==> src/rtl/simmem_write_delay_calc.sv <==
// Write-response delay model for a simulated DRAM: each accepted write holds a slot
// until its row-dependent latency has elapsed and all of its data beats have arrived.
module simmem_write_delay_calc #(
  parameter int NumWSlots         = 6,
  parameter int DelayWidth        = 6,
  parameter int RowHitCost        = 4,
  parameter int PrechargeCost     = 2,
  parameter int ActivationCost    = 1,
  parameter int RowBufferLenWidth = 8
) (
  input  logic        clk_i,
  input  logic        rst_i,
  input  logic        waddr_valid_i,
  output logic        waddr_ready_o,
  input  logic [4:0]  waddr_iid_i,
  input  logic [15:0] waddr_addr_i,
  input  logic [1:0]  waddr_burst_len_i,
  input  logic        wdata_valid_i,
  output logic        wdata_ready_o,
  output logic        release_valid_o,
  output logic [4:0]  release_iid_o,
  input  logic        release_ready_i
);
  localparam int AddrW = 16;
  localparam int IidW  = 5;
  localparam int BeatW = 3;
  localparam int IdxW  = (NumWSlots > 1) ? $clog2(NumWSlots) : 1;
  localparam int CntW  = $clog2(NumWSlots + 1);
  localparam int RowW  = AddrW - RowBufferLenWidth;

  // Per-slot state
  logic [NumWSlots-1:0]                 occ_q, occ_d;
  logic [NumWSlots-1:0][IidW-1:0]       iid_q, iid_d;
  logic [NumWSlots-1:0][DelayWidth-1:0] cnt_q, cnt_d;
  logic [NumWSlots-1:0][BeatW-1:0]      beats_q, beats_d;

  // In-order queue of slots still waiting for write data
  logic [NumWSlots-1:0][IdxW-1:0] fifo_q, fifo_d;
  logic [IdxW-1:0]                head_q, head_d, tail_q, tail_d;
  logic [CntW-1:0]                qcnt_q, qcnt_d;

  logic [RowW-1:0] row_q, row_d;
  logic            row_vld_q, row_vld_d;

  logic [RowW-1:0]       req_row;
  logic [DelayWidth-1:0] delay_m1;
  logic [IdxW-1:0]       alloc_idx, rel_idx, head_slot;
  logic [NumWSlots-1:0]  elig;
  logic                  alloc_fire, beat_fire, rel_fire, pop;
  logic                  unused_addr;

  assign unused_addr = ^waddr_addr_i[RowBufferLenWidth-1:0];
  assign req_row     = waddr_addr_i[AddrW-1:RowBufferLenWidth];

  function automatic logic [IdxW-1:0] ptr_inc(input logic [IdxW-1:0] p);
    return (p == IdxW'(NumWSlots - 1)) ? '0 : p + IdxW'(1);
  endfunction

  always_comb begin
    if (!row_vld_q)             delay_m1 = DelayWidth'(ActivationCost + RowHitCost - 1);
    else if (req_row == row_q)  delay_m1 = DelayWidth'(RowHitCost - 1);
    else                        delay_m1 = DelayWidth'(PrechargeCost + ActivationCost + RowHitCost - 1);
  end

  // Lowest-index free slot and lowest-index eligible slot
  always_comb begin
    alloc_idx = '0;
    rel_idx   = '0;
    for (int i = NumWSlots - 1; i >= 0; i--) begin
      elig[i] = occ_q[i] && (cnt_q[i] == '0) && (beats_q[i] == '0);
      if (!occ_q[i]) alloc_idx = IdxW'(i);
      if (elig[i])   rel_idx   = IdxW'(i);
    end
  end

  assign waddr_ready_o   = ~&occ_q;
  assign wdata_ready_o   = (qcnt_q != '0);
  assign release_valid_o = |elig;
  assign release_iid_o   = release_valid_o ? iid_q[rel_idx] : '0;

  assign head_slot  = fifo_q[head_q];
  assign alloc_fire = waddr_valid_i & waddr_ready_o;
  assign beat_fire  = wdata_valid_i & wdata_ready_o;
  assign rel_fire   = release_valid_o & release_ready_i;
  assign pop        = beat_fire && (beats_q[head_slot] == BeatW'(1));

  always_comb begin
    occ_d     = occ_q;
    iid_d     = iid_q;
    cnt_d     = cnt_q;
    beats_d   = beats_q;
    fifo_d    = fifo_q;
    head_d    = head_q;
    tail_d    = tail_q;
    row_d     = row_q;
    row_vld_d = row_vld_q;
    for (int i = 0; i < NumWSlots; i++)
      if (cnt_q[i] != '0) cnt_d[i] = cnt_q[i] - DelayWidth'(1);
    // Beats only reach the pre-existing head; a slot allocated this cycle is never the head yet
    if (beat_fire) beats_d[head_slot] = beats_q[head_slot] - BeatW'(1);
    if (pop)       head_d = ptr_inc(head_q);
    if (rel_fire)  occ_d[rel_idx] = 1'b0;
    if (alloc_fire) begin
      occ_d[alloc_idx]   = 1'b1;
      iid_d[alloc_idx]   = waddr_iid_i;
      cnt_d[alloc_idx]   = delay_m1;
      beats_d[alloc_idx] = BeatW'(waddr_burst_len_i) + BeatW'(1);
      fifo_d[tail_q]     = alloc_idx;
      tail_d             = ptr_inc(tail_q);
      row_d              = req_row;
      row_vld_d          = 1'b1;
    end
    qcnt_d = qcnt_q + CntW'(alloc_fire) - CntW'(pop);
  end

  always_ff @(posedge clk_i) begin
    if (rst_i) begin
      occ_q     <= '0;
      iid_q     <= '0;
      cnt_q     <= '0;
      beats_q   <= '0;
      fifo_q    <= '0;
      head_q    <= '0;
      tail_q    <= '0;
      qcnt_q    <= '0;
      row_q     <= '0;
      row_vld_q <= 1'b0;
    end else begin
      occ_q     <= occ_d;
      iid_q     <= iid_d;
      cnt_q     <= cnt_d;
      beats_q   <= beats_d;
      fifo_q    <= fifo_d;
      head_q    <= head_d;
      tail_q    <= tail_d;
      qcnt_q    <= qcnt_d;
      row_q     <= row_d;
      row_vld_q <= row_vld_d;
    end
  end
endmodule

==> config.mk <==
export PLATFORM = asap7
export DESIGN_NAME = simmem_write_delay_calc
export DESIGN_NICKNAME = d
export VERILOG_FILES = /design/src/rtl/simmem_write_delay_calc.sv
export SDC_FILE = /design/constraint.sdc
export NUM_CORES = 1
export LEC_CHECK = 0
export BUFFER_PORTS_ARGS = -buffer_cell BUFx2_ASAP7_75t_R
export CAP_MARGIN = 20
export CORE_ASPECT_RATIO = 0.6
export CORE_MARGIN = 1
export CORE_UTILIZATION = 35
export CORNER = BC
export CTS_CLUSTER_DIAMETER = 20
export CTS_CLUSTER_SIZE = 8
export DETAILED_ROUTE_END_ITERATION = 16
export PLACE_DENSITY = 0.61
export RECOVER_POWER = 50
export SYNTH_ARGS = -nofsm -noshare
export SYNTH_HDL_FRONTEND = slang
export SYNTH_SLANG_ARGS = --single-unit
==> constraint.sdc <==
# times in ps, capacitances in fF
create_clock -name clk_i -period 450 [get_ports clk_i]
set_clock_uncertainty 5 [all_clocks]
set_input_delay 22.5 -clock clk_i [delete_from_list [all_inputs] [get_ports clk_i]]
set_output_delay 22.5 -clock clk_i [all_outputs]
set_load 2 [all_outputs]
After elaboration in Yosys (flattened, before gate mapping)
Cells that the tools add are included.

word-level totals
  flip-flop bits (word level) = 126
  input port bits = 28
  output and inout bits = 8
  logic and storage cells = 153

cells by class
  add/subtract/negate cells = 12
  $lt $le $gt $ge = 9
  eq/ne operators = 4
  multiplexer cells = 53
  bitwise gates (word level) = 6
  reduce and logical (&&, ||, !) cells = 39

operator list
  cell                                                                   number
  3-bit two-way mux                                                      21
  18-bit bitwise mux                                                     3
  6-bit two-way mux                                                      9
  36-bit bitwise mux                                                     1
  6-bit logical NOT                                                      6
  18-bit two-way mux                                                     2
  36-bit two-way mux                                                     1
  6-bit nonzero test                                                     6
  6-bit by 1-bit subtractor with 6-bit output, second input constant     6
  30-bit bitwise mux                                                     1
  3-bit demux with 3-bit select                                          3
  3-bit by 4-bit < comparator with 1-bit output, second input constant   5
  3-bit binary-select mux with 3-bit select                              2
  6-bit demux with 3-bit select                                          1
  3-bit logical NOT                                                      6
  1-bit logical AND                                                      17
  5-bit binary-select mux with 3-bit select                              1
  5-bit demux with 3-bit select                                          1
  5-bit two-way mux                                                      3
  3-bit by 1-bit >= comparator with 1-bit output, second input constant  4
  8-bit equality test                                                    1
  3-bit by 1-bit adder with 3-bit output, second input constant          2
  6-bit AND                                                              1
  1-bit demux with 3-bit select                                          2
  other kinds (14)                                                       18

Logic depth before layout (Yosys ltp)
Gate-level depths: netlist of run 1.

  depth after elaboration = 18
  gate-level depth with buffers = 14
  gate-level depth less buffers = 12

Worst setup path before layout of run 1
No wires, ideal clock.

  path kind = reg-to-reg
  start point = reg head_q[2]
  end point = reg qcnt_q[2]
  setup time = 15.0 ps
  arrival = 341.7 ps
  data required time = 430.0 ps
  path slack = 88.3 ps
  cell stages (with the launch flop) = 15
  path buffers = 2
  clock period less this slack = 361.7 ps
  cells stage by stage = DFFHQNx1 -> AND2x2 -> OA211x2 -> AO221x1 -> BUFx6f -> AND2x2 -> OR4x1 -> OA211x2 -> BUFx6f -> NAND3x1 -> AOI21x1 -> FAx1 -> XNOR2x2 -> XNOR2x2 -> AND2x2

on the way
  word-level cells in the longest chain between the ends = 7

ends and longest elaborated chain
  item                                            line  source
  start, declared                                 39    logic [IdxW-1:0] head_q, head_d, tail_q, tail_d;
  start signal, assigned                          123   head_q <= '0;
  start signal, assigned                          134   head_q <= head_d;
  3-bit binary-select mux with 3-bit select       81    assign head_slot = fifo_q[head_q];
  3-bit two-way mux (implied by the code)         81
  3-bit binary-select mux with 3-bit select       85    assign pop = beat_fire && (beats_q[head_slot] == BeatW'(1));
  3-bit two-way mux (implied by the code)         85
  3-bit by 1-bit equality test with 1-bit output  85
  1-bit logical AND                               85
  3-bit by 1-bit subtractor with 3-bit output     113   qcnt_d = qcnt_q + CntW'(alloc_fire) - CntW'(pop);
  end signal, assigned                            136   qcnt_q <= qcnt_d;
  end, declared                                   40    logic [CntW-1:0] qcnt_q, qcnt_d;

No other way between the ends. The select of a mux whose other input is x is not followed.
A chain may end at the register's enable or synchronous reset.

Worst setup path in the final report of run 1
  start point = reg head_q[1]
  end point = reg qcnt_q[2]

The elaborated chain is that of the path after synthesis.

==> summary.txt, run 1 <==
STA
  • RSZ-0062 raised after global routing: no
  • Pins over their slew limit: 0
  • Worst-Margin Slew: 139.0 ps
  • Final setup viols: 0
  • Max Fclk: 2.477 GHz
  • Sum of negative setup slack: 0 ps
  • Period utilization: between 80 and 90%
  • Final Hold Viols: 0
  • Post-route setup slack: 46.34 ps
  • Clock period minus final worst setup slack: 403.7 ps
  • Rel. slew slack: 56.58%

Clock network
  • CTS tree: built
  • Clock buffers created by TritonCTS: 17
  • Clock sinks: between 100 and 150
  • Maximum clock insertion buffer count: 2
  • Root buffer cell: BUFx8
  • Htree depth: 4
  • # Post-CTS Setup Buffers: 0
  • CTS clk-pin slew, worst paths: between 9 and 10 ps
  • Clk Latency, worst-skew pair: between 60 and 70 ps

Layout
  • # fillers: about 1300
  • Ant diodes: 0
  • Fin cells: 926
  • Final net count: 848
  • Post-route design area: 111.5 um^2
  • Ratio of cells with drive above 1 in the final layout: 36.54%
  • Synth-to-Final Area Change: 13.03%

Logic synthesis
  • Synthesized area: 98.66 um^2
  • Largest family of logic cells by synthesized area: simple AND/OR/NAND/NOR gates
  • Post-Synthesis Cells: 772
  • Avg Inst Size Synth: 0.1278 um^2
  • Simple logic cell fraction of the synthesized area: a little over a quarter
  • #FFs+latches synth: 126
  • Post-synthesis sequential area ratio: 37.24%
  • Yosys Warn Count: 1
  • Net Count, Synth: 801
  • XOR/XNOR Fraction of Synth Area: under 10%
  • Asr flop ratio synth: 0%
  • Adder-cell share of the synthesized area: 0.2069%
  • Compound-gate portion of the synthesized area: 25.98%
  • Synth unique cells: 40
  • Ys flop type: DFFHQNx1

Critical path
  • R2r setup slk: 46 ps
  • Crit end category: flop
  • CP required: 495 ps
  • Data arrival time of the worst path: 449 ps
  • Startpoint Class: flop
  • Reg2reg end: qcnt_q[2]$_SDFF_PP0_
  • R2R Path Start: head_q[1]$_SDFFE_PP0P_
  • Largest fanout on the critical path: 14
  • Critical path class: flop to flop
  • R2R depth: 11

GRT
  • Total grt overflow: 0
  • Vias in the first global route: roughly 6000
  • Largest net degree at the start of global routing: 38
  • First-pass GRT wire length: 3287 um
  • GR Util All Layers: 7.343%

Floorplanning
  • Initial core utilization: 35.99%
  • Full die area: approximately 360 um^2
  • Ports: 36
  • Core outline area: 274.1 um^2
  • Number of core rows: 47
  • Chip Height: 15.01 um
  • Die width: between 20 and 25 um

Drt
  • Post-route ant nets: 0
  • DRC viols: 0
  • DR pass1 iterations: 4
  • 1st-iter DRT viols: 223
  • Routed wl M4: between 200 and 300 um
  • Vias: slightly above 7000
  • WL final: 2132 um
  • WL M2: 1017 um
  • Via density: 7.846
  • M3 wire length: 817 um
  • WL/cell: roughly 2.3 um

Power and ir drop
  • Clk pwr share: 39.9%
  • Switching Share: 28.42%
  • Switching power: between 0.5 and 0.6 mW
  • Worst vdd ir: 4.746 mV
  • P_leak: 74.61 nW
  • Internal power: 1.273 mW
  • Pwr per Cell Area: about 16000 nW/um^2
  • Combinational Power Share: 27.8%
  • Flop pwr share: between 30% and 40%

Place
  • Port-buffer cells: 27
  • Cell Area, Placed: 101.0 um^2
  • Dpl ws: 45.72 ps
  • DP HPWL: 1486 um
  • Gpl congestion: 0.5965
  • Placed insts: 860

Flow run
  • Maxcap violations: 0

Run status
  • Outcome: finished, final reports clean

Min path
  • Min-Delay Startpoint: waddr_addr_i[10]
  • Hold EP: row_q[2]$_SDFFE_PP0P_
  • Worst hold path class: input pin to flop
  • Hold Path Depth: 4
==> per-stage QoR <==
step / total power, mW / utilization, % / hold WS [ps]
2_1_floorplan: 1.021 / - / 27.46
3_3_place_gp: 1.070 / 36.83 / 32.51
3_5_place_dp: 1.070 / 36.83 / 32.20
4_1_cts: 1.783 / 40.69 / 0.1357
5_1_grt: 1.824 / 40.69 / 2.732
6_report: 1.779 / 40.69 / 5.445
==> flip-flops by register name, indices dropped and copies added (netlist names), 3 cells and up <==
signal,cells
qcnt_q,3
head_q,3
occ_q,6
beats_q,18
fifo_q,18
row_q,8
tail_q,3
cnt_q,36
iid_q,30
==> Yosys cell counts, types with 3 or more instances <==
master	instances	area (um^2)
OA22x2	3	0.4374
OA21x2	30	3.062
AND3x1	36	3.149
OR2x2	14	1.225
AND2x2	43	3.762
OA211x2	88	10.26
DFFHQNx1	126	36.74
AO221x1	3	0.4374
AO21x1	44	3.849
OAI21x1	8	0.9331
XNOR2x2	7	1.123
AND4x1	13	1.327
AND5x1	8	0.9331
OR3x1	19	1.662
NOR2x1	43	3.762
BUFx2	35	2.552
XOR2x2	13	2.085
NAND2x1	99	8.661
AO32x1	12	1.400
INVx1	64	2.799
OR4x1	8	0.8165
NAND3x1	3	0.4811
AOI21x1	28	3.266
==> power by group through the flow <==
stage / Sequential [mW] / Clock [mW] / Combinational (mW)
floorplan: 0.579 / 0 / 0.442
global placement: 0.586 / 0 / 0.484
detailed placement: 0.586 / 0 / 0.484
CTS: 0.575 / 0.715 / 0.493
global route: 0.578 / 0.729 / 0.516
finish: 0.575 / 0.709 / 0.495
==> worst max path at each step <==
| stage | to | slack [ps] | startpoint |
|---|---|---|---|
| 5_1_grt | qcnt_q[2]$_SDFF_PP0_ | 36 | head_q[1]$_SDFFE_PP0P_ |
| 2_1_floorplan | qcnt_q[2]$_SDFF_PP0_ | 88 | head_q[2]$_SDFFE_PP0P_ |
| 3_5_place_dp | qcnt_q[2]$_SDFF_PP0_ | 46 | head_q[1]$_SDFFE_PP0P_ |
| 3_3_place_gp | qcnt_q[2]$_SDFF_PP0_ | 48 | head_q[1]$_SDFFE_PP0P_ |
| 4_1_cts | qcnt_q[2]$_SDFF_PP0_ | 48 | head_q[1]$_SDFFE_PP0P_ |
| 6_report | qcnt_q[2]$_SDFF_PP0_ | 46 | head_q[1]$_SDFFE_PP0P_ |
==> cell families after synthesis <==
| kind of cell | after synthesis |
|---|---|
| simple gates | 293 |
| buf+inv | 103 |
| compound gates | 228 |
| xor+xnor | 21 |
| fa+ha+maj | 1 |
| flops | 126 |
==> cells in the final DEF, fill, tap and decap left out, types with 5 or more instances in the layout <==
cell type and count:
BUFx2 64, OR2x2 14, AO32x1 12, AND3x1 36
OA21x2 30, AND5x1 8, AND4x1 13, DFFHQNx1 126
XOR2x2 13, INVx1 63, OR4x1 8, AND2x2 43
BUFx4f 5, OAI21x1 8, AO21x1 44, BUFx16f 16
OA211x2 88, NOR2x1 43, OR3x1 19, XNOR2x2 7
AOI21x1 28, NAND2x1 99
==> critical path, stage by stage (launching register included) <==
cell and delay [ps]:
DFFHQNx1 67, OA211x2 53, AO221x1 44, AND2x2 24, OR4x1 29, OA211x2 42
NAND3x1 29, AOI21x1 15, FAx1 19, XNOR2x2 28, XNOR2x2 20, AND2x2 14
==> repair_timing <==
action / in CTS / in global routing
hold buffers: 34 / 0
resized for setup: 0 / 0
endpoints found under the hold margin: 47 / 0
==> final cells by class <==
cell class	instances	area, um^2	area share, %
Clock buffer	29	7.815	7.007
Clock inverter	3	0.2916	0.2615
Inverter	65	2.872	2.576
Multi-Input combinational cell	543	56.13	50.33
Sequential cell	126	36.74	32.95
Tap cell	94	2.741	2.458
Timing Repair Buffer	66	4.928	4.419
==> routing by layer <==
| layer | global-route usage, % | vias up | share of wire (%) |
|---|---|---|---|
| M1 | - | 2813 | - |
| M2 | 21.35 | 3896 | 48 |
| M3 | 10.82 | 517 | 38 |
| M4 | 2.433 | 39 | 12 |
| M5 | 1.740 | 0 | 1.9 |
| M6 | 0 | 0 | 0 |
| M7 | 0 | - | 0 |
No activity file was read; power rests on OpenSTA's default activity.
==> run 2, diff against run 1 <==
--- a/config.mk
+++ b/config.mk
@@ -9,12 +9,12 @@
 export CAP_MARGIN = 20
 export CORE_ASPECT_RATIO = 0.6
 export CORE_MARGIN = 1
-export CORE_UTILIZATION = 35
+export CORE_UTILIZATION = 41
 export CORNER = BC
 export CTS_CLUSTER_DIAMETER = 20
 export CTS_CLUSTER_SIZE = 8
 export DETAILED_ROUTE_END_ITERATION = 16
-export PLACE_DENSITY = 0.61
+export PLACE_DENSITY = 0.67
 export RECOVER_POWER = 50
 export SYNTH_ARGS = -nofsm -noshare
 export SYNTH_HDL_FRONTEND = slang
==> summary.txt, run 2 (same netlist as run 1, synthesis figures left out) <==
STA
  • Post-route setup slack: 44.96 ps (was 46.34 ps)
  • Rel. slew slack: 57.85% (was 56.58%)
  • RSZ-0062 raised after global routing: no (unchanged)
  • Final setup viols: 0 (unchanged)
  • Final Hold Viols: 0 (unchanged)
  • Pins over their slew limit: 0 (unchanged)
  • Max Fclk: 2.469 GHz (was 2.477 GHz)
  • Hold slack: 3.608 ps (was 5.445 ps)
  • Sum of negative setup slack: 0 ps (unchanged)
  • Worst-Margin Slew: 134.9 ps (was 139.0 ps)
  • Clock period minus final worst setup slack: 405.0 ps (was 403.7 ps)
  • Period utilization: 90.01% (was 89.70%)

Clock network
  • Maximum clock insertion buffer count: 2 (unchanged)
  • Root buffer cell: BUFx4 (was BUFx8)
  • Htree depth: 4 (unchanged)
  • Clk Latency, worst-skew pair: 64 ps (was 60 ps)
  • CTS clk-pin slew, worst paths: 12 ps (was 10 ps)
  • Clock buffers created by TritonCTS: 17 (unchanged)
  • Cts repair resizes: 0 (unchanged)
  • CTS tree: built (unchanged)
  • Clock sinks: 126 (unchanged)

Drt
  • WL final: 2088 um (was 2132 um)
  • WL/cell: 2.257 um (was 2.302 um)
  • Vias: 7237 (was 7265)
  • 1st-iter DRT viols: 214 (was 223)
  • DR pass1 iterations: 4 (unchanged)
  • DRC viols: 0 (unchanged)
  • Via density: 7.824 (was 7.846)
  • Post-route ant nets: 0 (unchanged)

Layout
  • Register with the most flip-flops: cnt_q (unchanged)
  • Most frequent cells in the layout: DFFHQNx1, NAND2x1, OA211x2 (unchanged)
  • Biggest regs: cnt_q: 36 flops, iid_q: 30 flops (unchanged)
  • Leading cell type in the layout, fill and taps excluded: DFFHQNx1 (unchanged)
  • Ratio of cells with drive above 1 in the final layout: 36.92% (was 36.54%)
  • Final net count: 853 (was 848)
  • Max reg flops: 36 (unchanged)
  • Ant diodes: 0 (unchanged)
  • Synth-to-Final Area Change: 11.56% (was 13.03%)
  • Post-route design area: 110.1 um^2 (was 111.5 um^2)

Critical path
  • Startpoint Class: flop (unchanged)
  • CP required: 501 ps (was 495 ps)
  • Critical path class: flop to flop (unchanged)
  • Largest fanout on the critical path: 10 (was 14)
  • Crit end category: flop (unchanged)
  • Data arrival time of the worst path: 456 ps (was 449 ps)

GRT
  • Vias in the first global route: 6337 (was 6118)
  • First-pass GRT wire length: 3251 um (was 3287 um)
  • Total grt overflow: 0 (unchanged)
  • GR Util All Layers: 8.395% (was 7.343%)
  • Largest net degree at the start of global routing: 45 (was 38)

Power and ir drop
  • Pwr per Cell Area: 14920 nW/um^2 (was 15950 nW/um^2)
  • Switching Share: 29.52% (was 28.42%)
  • Clk pwr share: 34.9% (was 39.9%)
  • Internal power: 1.157 mW (was 1.273 mW)
  • Switching power: 0.4848 mW (was 0.5055 mW)
  • Combinational Power Share: 30.2% (was 27.8%)
  • Worst vdd ir: 3.764 mV (was 4.746 mV)
  • P_leak: 73.11 nW (was 74.61 nW)
  • Flop pwr share: 34.9% (was 32.3%)
  • Pwr Total: 1.642 mW (was 1.779 mW)

Floorplanning
  • Full die area: 308.7 um^2 (was 355.2 um^2)
  • Core outline area: 237.4 um^2 (was 274.1 um^2)
  • Ports: 36 (unchanged)
  • Chip Height: 14.02 um (was 15.01 um)
  • Initial core utilization: 41.57% (was 35.99%)
  • Number of core rows: 44 (was 47)
  • Die width: 22.03 um (was 23.68 um)

Place
  • Port-buffer cells: 27 (unchanged)
  • DP HPWL: 1452 um (was 1486 um)
  • Gpl congestion: 0.6020 (was 0.5965)
  • Cell Area, Placed: 100.9 um^2 (was 101.0 um^2)
  • Dpl ws: 45.54 ps (was 45.72 ps)

Min path
  • Worst hold path class: input pin to flop (unchanged)

Run status
  • Outcome: finished, final reports clean (unchanged)

Flow run
  • Maxcap violations: 0 (unchanged)
## run 2: cell count changes in the layout (fill, tap and decap cells not counted)
cell / change
BUFx10: +16
BUFx12: +2
BUFx16f: -16
BUFx2: +2
BUFx3: +1
BUFx4: +1
BUFx4f: -3
BUFx8: -1
INVx5: +3
## run 2: repair_timing
item,in CTS,in global routing
setup buffers,0,0
hold buffers,37,1
endpoints found under the hold margin,51,1
## run 2: cell type report
| cell class | instances | area, um^2 |
|---|---|---|
| fill | 1138 | 127.3 |
| multi-input combinational | 543 | 56.13 |
| sequential | 126 | 36.74 |
| clock buffer | 26 | 5.847 |
| timing repair buffer | 71 | 5.307 |
| inverter | 65 | 2.872 |
| tap | 88 | 2.566 |
| clock inverter | 6 | 0.5978 |
## run 2: worst max-delay path, stage by stage (launching register included)
cell	delay [ps]
DFFHQNx1	54
BUFx3	25
NAND2x1	7
OA211x2	31
AO221x1	45
AND2x2	25
OR4x1	30
OA211x2	43
NAND3x1	30
AOI21x1	16
FAx1	20
XNOR2x2	29
XNOR2x2	20
AND2x2	14
## run 2: final timing paths
path	endpoint	cells past startpoint	from	slack, ps
min reg2reg	cnt_q[35]$_SDFF_PP0_	1	cnt_q[35]$_SDFF_PP0_	33
max	qcnt_q[2]$_SDFF_PP0_	13	head_q[1]$_SDFFE_PP0P_	45
max reg2reg	qcnt_q[2]$_SDFF_PP0_	13	head_q[1]$_SDFFE_PP0P_	45
min	occ_q[4]$_SDFF_PP0_	2	rst_i	4
## run 2: per-layer routing
metal	vias to the layer above	wire [um]	global-route usage, %
M7	-	0	0
M6	0	0	0
M5	0	33	1.730
M4	41	250	3.294
M3	452	846	13.66
M2	3921	956	22.53
M1	2823	-	-
## run 2: stage by stage
| stage | util [%] | std cells |
|---|---|---|
| 4_1_cts | 46.35 | 924 |
| 6_report | 46.37 | 925 |
| 2_1_floorplan | - | 772 |
| 3_5_place_dp | 42.49 | 855 |
| 3_3_place_gp | 42.49 | 855 |
| 5_1_grt | 46.37 | 925 |
## run 2: power by group through the flow
stage / combinational (mW) / clock (mW) / sequential, mW
3_5_place_dp: 0.485 / 0 / 0.587
4_1_cts: 0.495 / 0.575 / 0.574
3_3_place_gp: 0.484 / 0 / 0.586
5_1_grt: 0.518 / 0.590 / 0.578
6_report: 0.496 / 0.572 / 0.574
2_1_floorplan: 0.442 / 0 / 0.579
==> run 3, diff against run 2 <==
--- a/config.mk
+++ b/config.mk
@@ -5,6 +5,7 @@
 export SDC_FILE = /design/constraint.sdc
 export NUM_CORES = 1
 export LEC_CHECK = 0
+export ABC_AREA = 1
 export BUFFER_PORTS_ARGS = -buffer_cell BUFx2_ASAP7_75t_R
 export CAP_MARGIN = 20
 export CORE_ASPECT_RATIO = 0.6
==> summary.txt, run 3 <==
Drt
  • DRC viols: 0 (unchanged)
  • Vias: 7540 (was 7237)
  • M3 wire length: 866 um (was 846 um)
  • Post-route ant nets: 0 (unchanged)
  • WL M2: 1044 um (was 956 um)
  • 1st-iter DRT viols: 101 (was 214)
  • Routed wl M4: 216 um (was 250 um)
  • WL final: 2161 um (was 2088 um)
  • DR pass1 iterations: 4 (unchanged)
  • WL/cell: 2.090 um (was 2.257 um)
  • Via density: 7.292 (was 7.824)

Flow run
  • Maxcap violations: 0 (unchanged)

Logic synthesis
  • Synth unique cells: 34 (was 40)
  • Synth area leaders: DFFHQNx1, AOI21x1, OA21x2, NOR2x1, NAND2x1 (was DFFHQNx1, OA211x2, NAND2x1, AO21x1, AND2x2)
  • Largest area contributor in the netlist: DFFHQNx1 (unchanged)
  • Synthesized area: 105.4 um^2 (was 98.66 um^2)
  • Post-synthesis sequential area ratio: 34.86% (was 37.24%)
  • Net Count, Synth: 891 (was 801)
  • Most common cell in the synthesized netlist: DFFHQNx1 (unchanged)
  • Ys flop type: DFFHQNx1 (unchanged)
  • Avg Inst Size Synth: 0.1223 um^2 (was 0.1278 um^2)
  • Post-synth top cells: DFFHQNx1, INVx1, NOR2x1, AOI21x1, OA21x2 (was DFFHQNx1, NAND2x1, OA211x2, INVx1, AO21x1)
  • Post-Synthesis Cells: 862 (was 772)
  • Post-synth top area share: 34.86% (was 37.24%)
  • #FFs+latches synth: 126 (unchanged)
  • Yosys Warn Count: 1 (unchanged)
  • Asr flop ratio synth: 0% (unchanged)

Layout
  • Biggest regs: cnt_q: 36 flops, iid_q: 30 flops (unchanged)
  • Ant diodes: 0 (unchanged)
  • Max reg flops: 36 (unchanged)
  • Synth-to-Final Area Change: 12.23% (was 11.56%)
  • Leading cell type in the layout, fill and taps excluded: DFFHQNx1 (unchanged)
  • Register with the most flip-flops: cnt_q (unchanged)
  • Ratio of cells with drive above 1 in the final layout: 29.13% (was 36.92%)
  • Final net count: 960 (was 853)
  • Most frequent cells in the layout: DFFHQNx1, INVx1, NOR2x1 (was DFFHQNx1, NAND2x1, OA211x2)

Clock network
  • Cts repair resizes: 0 (unchanged)
  • Root buffer cell: BUFx4 (unchanged)
  • Clk Latency, worst-skew pair: 69 ps (was 64 ps)
  • Clock sinks: 126 (unchanged)
  • CTS tree: built (unchanged)
  • Maximum clock insertion buffer count: 2 (unchanged)
  • Clock buffers created by TritonCTS: 17 (unchanged)
  • Htree depth: 4 (unchanged)
  • CTS clk-pin slew, worst paths: 13 ps (was 12 ps)

STA
  • Final setup viols: 0 (unchanged)
  • RSZ-0062 raised after global routing: no (unchanged)
  • Pins over their slew limit: 0 (unchanged)
  • Final Hold Viols: 0 (unchanged)
  • Max Fclk: 2.411 GHz (was 2.469 GHz)
  • Sum of negative setup slack: 0 ps (unchanged)
  • Clock period minus final worst setup slack: 414.8 ps (was 405.0 ps)
  • Rel. slew slack: 45.96% (was 57.85%)
  • Worst-Margin Slew: 172.9 ps (was 134.9 ps)
  • Period utilization: 92.17% (was 90.01%)

GRT
  • Largest net degree at the start of global routing: 38 (was 45)
  • Vias in the first global route: 6693 (was 6337)
  • Total grt overflow: 0 (unchanged)
  • GR Util All Layers: 8.332% (was 8.395%)
  • First-pass GRT wire length: 3429 um (was 3251 um)

Critical path
  • Critical path class: flop to primary output (was flop to flop)
  • Largest fanout on the critical path: 17 (was 10)
  • Reg2reg end: qcnt_q[2]$_SDFF_PP0_ (unchanged)
  • R2r setup slk: 57 ps (was 45 ps)
  • R2R Path Start: head_q[0]$_SDFFE_PP0P_ (was head_q[1]$_SDFFE_PP0P_)
  • CP required: 423 ps (was 501 ps)
  • Startpoint Class: flop (unchanged)
  • Data arrival time of the worst path: 387 ps (was 456 ps)
  • R2R depth: 16 (was 13)
  • Crit end category: primary output (was flop)

Floorplanning
  • Chip Height: 14.42 um (was 14.02 um)
  • Full die area: 327.3 um^2 (was 308.7 um^2)
  • Ports: 36 (unchanged)
  • Initial core utilization: 42.05% (was 41.57%)
  • Core outline area: 250.6 um^2 (was 237.4 um^2)
  • Number of core rows: 45 (was 44)
  • Die width: 22.70 um (was 22.03 um)

Min path
  • Hold EP: beats_q[10]$_SDFF_PP0_ (was occ_q[4]$_SDFF_PP0_)
  • Hold Path Depth: 4 (was 2)
  • Worst hold path class: input pin to flop (unchanged)
  • Min-Delay Startpoint: wdata_valid_i (was rst_i)

Power and ir drop
  • Worst vdd ir: 5.715 mV (was 3.764 mV)
  • Pwr per Cell Area: 14870 nW/um^2 (was 14920 nW/um^2)
  • P_leak: 76.04 nW (was 73.11 nW)
  • Pwr Total: 1.758 mW (was 1.642 mW)

Place
  • Gpl congestion: 0.5708 (was 0.6020)
  • DP HPWL: 1596 um (was 1452 um)
  • Port-buffer cells: 27 (unchanged)

Run status
  • Outcome: finished, final reports clean (unchanged)
[run 3: critical path, cell delays in order (launching register included)]
cell	delay, ps
DFFHQNx1	44
AND2x2	23
AND3x1	15
NAND2x1	15
NOR2x1	22
NAND3x1	20
NAND2x1	18
NAND2x1	58
INVx1	31
NOR2x1	12
OA21x2	19
OAI21x1	8
AOI21x1	10
BUFx2	17
[run 3: final cells by class]
cell class | count | area, um^2
fill | 1223 | 132.3
inverter | 110 | 4.899
sequential | 126 | 36.74
timing repair buffer | 83 | 6.269
clock inverter | 6 | 0.5395
clock buffer | 26 | 6.255
multi-input combinational | 593 | 60.96
tap | 90 | 2.624
[run 3: repair_timing]
action                                 CTS  global route
hold buffers                            48             1
setup buffers                            0             0
endpoints found under the hold margin   58             1
[run 3: how the worst max path moves through the flow]
stage	startpoint	end	slack (ps)
floorplan	head_q[0]$_SDFFE_PP0P_	qcnt_q[2]$_SDFF_PP0_	122
global route	cnt_q[12]$_SDFF_PP0_	release_iid_o[1]	15
global placement	head_q[0]$_SDFFE_PP0P_	qcnt_q[2]$_SDFF_PP0_	57
finish	cnt_q[12]$_SDFF_PP0_	release_iid_o[2]	35
CTS	cnt_q[12]$_SDFF_PP0_	release_iid_o[2]	38
detailed placement	head_q[0]$_SDFFE_PP0P_	qcnt_q[2]$_SDFF_PP0_	54
[run 3: cells by family after synthesis]
family	share of synthesized area (%)
AO/OA/AOI/OAI	30.47
XOR/XNOR	2.130
adder cells (fa/ha/maj)	0.1937
buffers and inverters	7.304
flip-flops	34.86
AND/OR/NAND/NOR	25.04
[run 3: where the power goes]
| group | total, mW | leakage (nW) | switching (mW) | internal, mW |
|---|---|---|---|---|
| clock | 0.605 | 6.53 | 0.197 | 0.408 |
| combinational | 0.587 | 48.9 | 0.328 | 0.260 |
| sequential | 0.566 | 20.6 | 0.0526 | 0.514 |
[run 3: layer usage]
metal	global-route usage, %	vias to the layer above	part of all wire [%]
M2	23.56	4106	48
M4	2.606	38	10
M3	13.10	393	40
M7	0	-	0
M1	-	3003	-
M6	0	0	0
M5	1.856	0	1.5
[run 3: through the flow]
stage | setup slack (ps) | instances | util (%) | instance area (um^2) | hold WS (ps)
after floorplan | 121.7 | 862 | - | 105.4 | 23.07
after global placement | 57.39 | 952 | 42.98 | 107.7 | 30.24
after detailed placement | 53.99 | 953 | 43.07 | 108.0 | 30.44
after CTS | 38.43 | 1033 | 47.18 | 118.2 | 0.1524
after global routing | 15.28 | 1034 | 47.20 | 118.3 | 1.304
final | 35.21 | 1034 | 47.20 | 118.3 | 2.688
